### src/rtl/full_subtractor_pkg.sv
// rtl/full_subtractor_pkg.sv - shared constants for the registered ripple-borrow subtractor
// Purpose: holds the default operand width used by the interface and the top level.
// Ports: none (package).
package full_subtractor_pkg;

  // Classic 1-bit full subtractor unless the instantiating datapath asks for more.
  localparam int unsigned DEFAULT_WIDTH = 1;

endpackage

### src/rtl/full_subtractor_if.sv
// rtl/full_subtractor_if.sv - operand/result bundle for the subtractor
// Purpose: groups the sampled operands and the registered result with their qualifiers.
// Signals:
//   in_valid  operands are sampled on the next rising edge when high
//   A, B      minuend / subtrahend (unsigned, WIDTH bits)
//   Bin       borrow-in, subtracted at bit 0
//   Diff      registered (A - B - Bin) mod 2^WIDTH
//   Bout      registered borrow-out from the MSB
//   out_valid Diff/Bout hold a result computed from a valid input
// Modports: master drives operands and observes results; slave is the subtractor.
interface full_subtractor_if
  import full_subtractor_pkg::*;
#(
  parameter int unsigned WIDTH = DEFAULT_WIDTH
);

  logic             in_valid;
  logic [WIDTH-1:0] A;
  logic [WIDTH-1:0] B;
  logic             Bin;
  logic [WIDTH-1:0] Diff;
  logic             Bout;
  logic             out_valid;

  modport master (
    output in_valid,
    output A,
    output B,
    output Bin,
    input  Diff,
    input  Bout,
    input  out_valid
  );

  modport slave (
    input  in_valid,
    input  A,
    input  B,
    input  Bin,
    output Diff,
    output Bout,
    output out_valid
  );

endinterface

### src/rtl/full_subtractor_cell.sv
// rtl/full_subtractor_cell.sv - combinational 1-bit full subtractor cell
// Purpose: one link of the ripple-borrow chain.
// Ports:
//   a     minuend bit
//   b     subtrahend bit
//   bin   borrow from the next lower bit
//   diff  a - b - bin (mod 2)
//   bout  borrow into the next higher bit
module full_subtractor_cell (
  input  logic a,
  input  logic b,
  input  logic bin,
  output logic diff,
  output logic bout
);

  assign diff = a ^ b ^ bin;
  // Borrow when b exceeds a outright, or when they are equal and a borrow ripples in.
  assign bout = (~a & b) | (~(a ^ b) & bin);

endmodule

### src/rtl/full_subtractor.sv
// rtl/full_subtractor.sv - registered WIDTH-bit ripple-borrow subtractor
// Purpose: computes A - B - Bin with one cycle of latency and a valid qualifier.
// Ports:
//   clk    rising-edge clock
//   rst_n  asynchronous active-low reset; clears Diff, Bout and out_valid
//   bus    full_subtractor_if.slave: operands in, registered result out
module full_subtractor
  import full_subtractor_pkg::*;
#(
  parameter int unsigned WIDTH = DEFAULT_WIDTH
) (
  input  logic                 clk,
  input  logic                 rst_n,
  full_subtractor_if.slave     bus
);

  logic [WIDTH:0]   borrow;
  logic [WIDTH-1:0] diff_comb;
  logic [WIDTH-1:0] diff_q;
  logic             bout_q;
  logic             valid_q;

  assign borrow[0] = bus.Bin;

  for (genvar i = 0; i < WIDTH; i++) begin : g_cell
    full_subtractor_cell u_cell (
      .a    (bus.A[i]),
      .b    (bus.B[i]),
      .bin  (borrow[i]),
      .diff (diff_comb[i]),
      .bout (borrow[i+1])
    );
  end

  // Result registers only load on a valid sample, so unknown operands presented
  // while in_valid is low never reach the outputs.
  always_ff @(posedge clk or negedge rst_n) begin
    if (!rst_n) begin
      diff_q  <= '0;
      bout_q  <= 1'b0;
      valid_q <= 1'b0;
    end else begin
      valid_q <= bus.in_valid;
      if (bus.in_valid) begin
        diff_q <= diff_comb;
        bout_q <= borrow[WIDTH];
      end
    end
  end

  assign bus.Diff      = diff_q;
  assign bus.Bout      = bout_q;
  assign bus.out_valid = valid_q;

endmodule

### src/flat_wrapper.sv
// flat-port wrapper written by rule: the top's interface ports become plain ports
module full_subtractor_flat import full_subtractor_pkg::*;
#(
  parameter int unsigned WIDTH = DEFAULT_WIDTH
)
  (clk, rst_n, bus_in_valid, bus_A, bus_B, bus_Bin, bus_Diff, bus_Bout, bus_out_valid);
  full_subtractor_if #(.WIDTH(WIDTH)) bus_i ();
  input  logic clk;
  input  logic rst_n;
  input wire logic [$bits(bus_i.in_valid)-1:0] bus_in_valid;
  input wire logic [$bits(bus_i.A)-1:0] bus_A;
  input wire logic [$bits(bus_i.B)-1:0] bus_B;
  input wire logic [$bits(bus_i.Bin)-1:0] bus_Bin;
  output wire logic [$bits(bus_i.Diff)-1:0] bus_Diff;
  output wire logic [$bits(bus_i.Bout)-1:0] bus_Bout;
  output wire logic [$bits(bus_i.out_valid)-1:0] bus_out_valid;
  assign bus_i.in_valid = bus_in_valid;
  assign bus_i.A = bus_A;
  assign bus_i.B = bus_B;
  assign bus_i.Bin = bus_Bin;
  assign bus_Diff = bus_i.Diff;
  assign bus_Bout = bus_i.Bout;
  assign bus_out_valid = bus_i.out_valid;
  full_subtractor #(.WIDTH(WIDTH)) u_core (.clk(clk), .rst_n(rst_n), .bus(bus_i));
endmodule
### config.mk
export PLATFORM = ihp-sg13g2
export DESIGN_NAME = full_subtractor_flat
export DESIGN_NICKNAME = d
export VERILOG_FILES = /design/src/rtl/full_subtractor_pkg.sv /design/src/rtl/full_subtractor_if.sv /design/src/rtl/full_subtractor_cell.sv /design/src/rtl/full_subtractor.sv /design/src/flat_wrapper.sv
export SDC_FILE = /design/constraint.sdc
export NUM_CORES = 1
export LEC_CHECK = 0
export BUFFER_PORTS_ARGS = -buffer_cell sg13g2_buf_1
export CAP_MARGIN = 20
export CORE_AREA = 24 24 87 90
export CTS_CLUSTER_DIAMETER = 100
export DETAILED_ROUTE_END_ITERATION = 10
export DIE_AREA = 0 0 111 114
export PLACE_DENSITY = 0.3
export SYNTH_ARGS = -nofsm -noshare
export SYNTH_HDL_FRONTEND = slang
export SYNTH_SLANG_ARGS = --single-unit
### constraint.sdc
create_clock -name clk -period 0.8 [get_ports clk]
set_input_delay 0.16 -clock clk [delete_from_list [all_inputs] [get_ports clk]]
set_output_delay 0.16 -clock clk [all_outputs]
set_load 0.01 [all_outputs]
==> results of run 1 <==
==> logic make-up (layout without fill, tap and decap cells) <==
kind of cell | after synthesis | in the layout | synth area share
AOI/OAI and AO/OA | 3 | 3 | 0.1154
muxes | 1 | 1 | 0.07692
buffers and inverters | 1 | 13 | 0.02308
and+or+nand+nor | 1 | 1 | 0.03846
DFF | 3 | 3 | 0.6231
xor gates and xnor gates | 2 | 2 | 0.1231
==> Yosys cell counts <==
cell and n:
nand2b_1 1, dfrbpq_1 3, a21oi_1 1, o21ai_1 2
inv_1 1, xnor2_1 2, mux2_1 1
==> power by group <==
group / total (W) / switching (W) / internal (W)
registers: 0.000226 / 0.00000504 / 0.000221
clock network: 0.000125 / 0.0000476 / 0.0000768
logic: 0.0000416 / 0.0000208 / 0.0000208
==> path summary, 6_finish.rpt <==
path,to,slack (ns),depth (start not counted)
max,bus_Bout,0.22,1
min,u_core.bus.out_valid,0.16,1
max reg2reg,u_core.bus.Bout,0.40,2
min reg2reg,u_core.bus.Bout,0.29,2
max in group asynchronous,u_core.bus.Diff,0.53,1
min in group asynchronous,u_core.bus.Bout,0.25,1
==> layout make-up <==
| cell class | instances | area, µm² |
|---|---|---|
| clock buffers | 3 | 27.22 |
| clock inverters | 1 | 5.443 |
| fillers | 307 | 3476 |
| inverters | 1 | 5.443 |
| multi-input cells | 7 | 83.46 |
| flip-flops and latches | 3 | 147.0 |
| repair buffers | 8 | 58.06 |
==> sequential cells by signal, summed over array words and instances (netlist names) <==
signal,count
u_core.bus.out_valid,1
u_core.bus.Bout,1
u_core.bus.Diff,1
==> through the flow <==
stage / hold slack [ns] / setup WS, ns
finish: 0.1578 / 0.2229
global route: 0.1529 / 0.1755
CTS: 0.1566 / 0.2068
detailed placement: 0.2842 / 0.1163
global placement: 0.2830 / 0.1217
floorplan: 0.1922 / 0.2376
==> routing by layer <==
layer	wire (µm)	up-vias	global-route usage
Metal1	-	64	-
Metal2	166	47	0.01273
Metal3	498	2	0.02273
Metal4	2	2	0
Metal5	10	-	0
==> metrics.csv, run 1 <==
metric;value;unit
taps;0;
setup.worst_path.end_class;output port;
grt_pass1_vias;138;
ys_ff_latch;3;
maxSlewViolCount;0;
design_area;326.6;µm²
hold_class;in2reg;
startpoint;u_core.bus.Bout;
start_util;0.06202;
diodes;0;
post-cts-setup-buffers;0;
clk_pin_slew;0.03;ns
core;3803;µm²
critical_path_buf_inv_count;1;
ios;9;
design.die.area;12650;µm²
tightest_slew;0.09655;ns
clock_path_buffers;2;
r2r_start;u_core.bus.Bout;
crit_chain;buf_1;
finalCritPeriodShare;0.7214;
cp.arrival;0.42;ns
htreeDepth;1;
synth_area_leader_cell;dfrbpq_1;
grt_max_degree;5;
cts_resized;0;
vias_per_cell;5.000;
wl;678;µm
startpoint_type;register;
fin_nets;30;
fin_total_pwr;0.0003921;W
peakVddDrop;0.0007362;V
finalNonFillerCells;23;
antenna_found_initial;0;
clkLatencyLatePin;0.14;ns
finalSetupTns;0;ns
fmax;1733;MHz
cts_tree;done;
area_growth;38.46;%
critPathKind;reg2out;
yosysWarningCount;1;
drive_gt1_frac;0.1304;
postRouteAntennaNets;0;
track_usage;0.009285;
grt_pass1_wl;1008;µm
root_buffer;buf_2;
overflow;0;
path_delay_family;flip-flops;
post-route-util;0.08588;
worstHoldStart;bus_in_valid;
cpMaxStageDelayCell;dfrbpq_1;
drtIter0Drc;7;
synthTopCellsByArea;dfrbpq_1, xnor2_1, mux2_1;
portBuffers;8;
critPathMaxFanout;2;
num_vias;115;
syn_inst;11;
relSlewSlack;0.9615;
required;0.64;ns
synthesis.nets;17;
synth_area_per_cell;21.44;µm²
dp_cells;19;
finalHoldViolations;0;
rsz0062_at_grt;no;
netlist_area;235.9;µm²
cts_buffers;3;
p_leak;214.7;nW
clock_skew;0;ns
die_h;114;µm
layout_commonest_cell;buf_1;
outcome;completed;
crit_path_max_incr_delay;0.18;ns
synth.distinct_cells;7;
wl_per_cell;29.48;µm
finalSetupViolations;0;
fp.dieW;111;µm
gp_congestion;0.5082;
postCtsHoldBufs;0;
dr.pass1.iters;2;
rows;16;
placed_area;293.9;µm²
p_per_area;1200;nW/µm²
layout_common_cells;buf_1, buf_2, dfrbpq_1;
drc_errors;0;
yosysSeqAreaShare;0.6231;
period_minus_slack;0.5771;ns
cts_sinks;3;
drv_fanout;0;
cap_violations;0;
yosys.area.top_type_share;0.6231;
Power figures use the tool's default switching activity.
==> run 2, diff against run 1 <==
Settings changed: ABC_AREA set to 1.
==> metrics.csv, run 2 <==
metric;value;unit;change
outcome;completed;;
finalSetupViolations;0;;unchanged
synth_comb_area_leader;simple AND/OR/NAND/NOR gates;;
num_vias;139;;+21%
diodes;0;;unchanged
design.die.area;12650;µm²;unchanged
design_area;373.8;µm²;+14%
track_usage;0.008874;;-0.0004108
root_buffer;buf_2;;
setup.worst_path.end_class;output port;;
ys_ff_latch;3;;unchanged
comb_power_share;0.114;;+0.008
startpoint_type;register;;
p_leak;212.2;nW;-1.1%
clkLatencyLatePin;0.13;ns;about the same
clk_pin_slew;0.03;ns;about the same
whs;0.1387;ns;-0.01907 ns
dp_hpwl;603.6;µm;
yosys.area.top_type_share;0.5193;;-0.1038
die_h;114;µm;unchanged
overflow;0;;unchanged
critPathKind;reg2out;;
clock_skew;0;ns;unchanged
drive_gt1_frac;0.2258;;+0.09537
postCtsHoldBufs;0;;unchanged
maxSlewViolCount;0;;unchanged
hold_class;in2reg;;
ios;9;;unchanged
core;3803;µm²;unchanged
synthTopCellsByArea;dfrbpq_1, nand2_2, inv_1;;
crit_path_max_incr_delay;0.18;ns;about the same
rsz0062_at_grt;no;;
rows;16;;unchanged
grt_max_degree;5;;unchanged
netlist_area;283.0;µm²;+20%
cts_tree;done;;
finalSetupTns;0;ns;unchanged
r2r.worst_path.cells;2;;unchanged
sw_frac_of_total;0.1981;;+0.01070
drtIter0Drc;7;;unchanged
crit_chain;buf_1;;
drc_errors;0;;unchanged
synth_area_per_cell;14.90;µm²;-31%
cap_violations;0;;unchanged
dp_cells;27;;+8
post-cts-setup-buffers;0;;unchanged
power.share.sequential;0.566;;-0.010
path_delay_family;flip-flops;;
cts_sinks;3;;unchanged
fmax;1737;MHz;+0.22%
synthMuxAreaShare;0;;-0.07692
cp.arrival;0.42;ns;about the same
placed_area;341.1;µm²;+16%
required;0.64;ns;about the same
start_util;0.07443;;+0.01240
synth.distinct_cells;8;;+1
cts_resized;0;;unchanged
vias_per_cell;4.484;;-10%
relSlewSlack;0.9650;;+0.003512
yosysWarningCount;1;;unchanged
yosysSeqAreaShare;0.5193;;-0.1038
synth_area_leader_cell;dfrbpq_1;;
fp.dieW;111;µm;unchanged
post-route-util;0.09828;;+0.01240
synth_common_cells;inv_1, nand2_2, dfrbpq_1, nand2_1;;
drv_fanout;0;;unchanged
synthSimpleGateAreaFrac;0.2629;;+0.2244
area_growth;32.05;%;
layout_common_cells;buf_1, inv_1, nand2_2;;
synthesis.nets;25;;+8
tightest_slew;0.08774;ns;-0.008806 ns
critPathMaxFanout;2;;unchanged
holdPathStages;1;;unchanged
cts_buffers;3;;unchanged
htreeDepth;1;;unchanged
period_minus_slack;0.5759;ns;-0.001258 ns
synth_ff_type;dfrbpq_1;;
finalHoldViolations;0;;unchanged
wl;679;µm;+0.15%
portBuffers;8;;unchanged
crit_cells;1;;unchanged
synth_most_common_cell;inv_1;;
finalCritPeriodShare;0.7198;;-0.001572
switchingPower;0.00007684;W;+4.6%
peakVddDrop;0.0006078;V;-17%
p_per_area;1038;nW/µm²;-14%
clkPwrFrac;0.320;;+0.002
dr.pass1.iters;2;;unchanged
finalNonFillerCells;31;;+35%
cpMaxStageDelayCell;dfrbpq_1;;
gp_congestion;0.4805;;-5.5%
grt_pass1_vias;155;;+12%
syn_inst;19;;+8
taps;0;;unchanged
layout_commonest_cell;buf_1;;
clock_path_buffers;2;;unchanged
synth_xor_xnor_area_share;0.05129;;-0.07179
fin_nets;38;;+27%
synth-compound-area-share;0.07039;;-0.04500
postRouteAntennaNets;0;;unchanged
wl_per_cell;21.90;µm;-26%
grt_pass1_wl;1000;µm;-0.79%
critical_path_buf_inv_count;1;;unchanged
cell_internal_pwr;0.0003108;W;-2.4%
antenna_found_initial;0;;unchanged
==> run 2: power by group through the flow <==
stage	Combinational, W	Sequential, W	Clock (W)
4_1_cts	0.0000464	0.000220	0.000129
3_3_place_gp	0.0000464	0.000221	0
2_1_floorplan	0.0000203	0.000224	0
3_5_place_dp	0.0000467	0.000221	0
6_report	0.0000442	0.000219	0.000124
5_1_grt	0.0000514	0.000221	0.000141
==> run 2: final timing paths <==
kind	startpoint	endpoint	slack [ns]
min in group asynchronous	rst_n	u_core.bus.out_valid	0.24
hold / removal	bus_in_valid	u_core.bus.out_valid	0.14
max in group asynchronous	rst_n	u_core.bus.Bout	0.54
setup reg to reg	u_core.bus.Bout	u_core.bus.Bout	0.39
setup / recovery	u_core.bus.Diff	bus_Diff	0.22
hold reg to reg	u_core.bus.Bout	u_core.bus.Bout	0.30
==> run 2: metal layers <==
metal | vias to the layer above | track usage | wire length [µm]
Metal5 | - | 0 | 0
Metal4 | 0 | 0 | 0
Metal3 | 0 | 0.01591 | 362
Metal2 | 56 | 0.02005 | 317
Metal1 | 83 | - | -
==> run 2: kinds of logic after synthesis <==
| group | after synthesis |
|---|---|
| DFF | 3 |
| and+or+nand+nor | 8 |
| xor gates and xnor gates | 1 |
| buffers and inverters | 5 |
| AOI/OAI and AO/OA | 2 |
==> run 2: cell type report <==
cell class	count	area (µm²)
Fill cell	304	3429
Sequential cell	3	147.0
Multi-Input combinational cell	11	108.9
Timing Repair Buffer	8	58.06
Clock buffer	3	27.22
Inverter	5	27.22
Clock inverter	1	5.443
==> run 2: stage by stage <==
| step | setup WS (ns) | power, W |
|---|---|---|
| after global routing | 0.1801 | 0.0004133 |
| after floorplan | 0.2805 | 0.0002440 |
| after detailed placement | 0.1282 | 0.0002676 |
| final | 0.2241 | 0.0003879 |
| after global placement | 0.1295 | 0.0002676 |
| after CTS | 0.2044 | 0.0003951 |
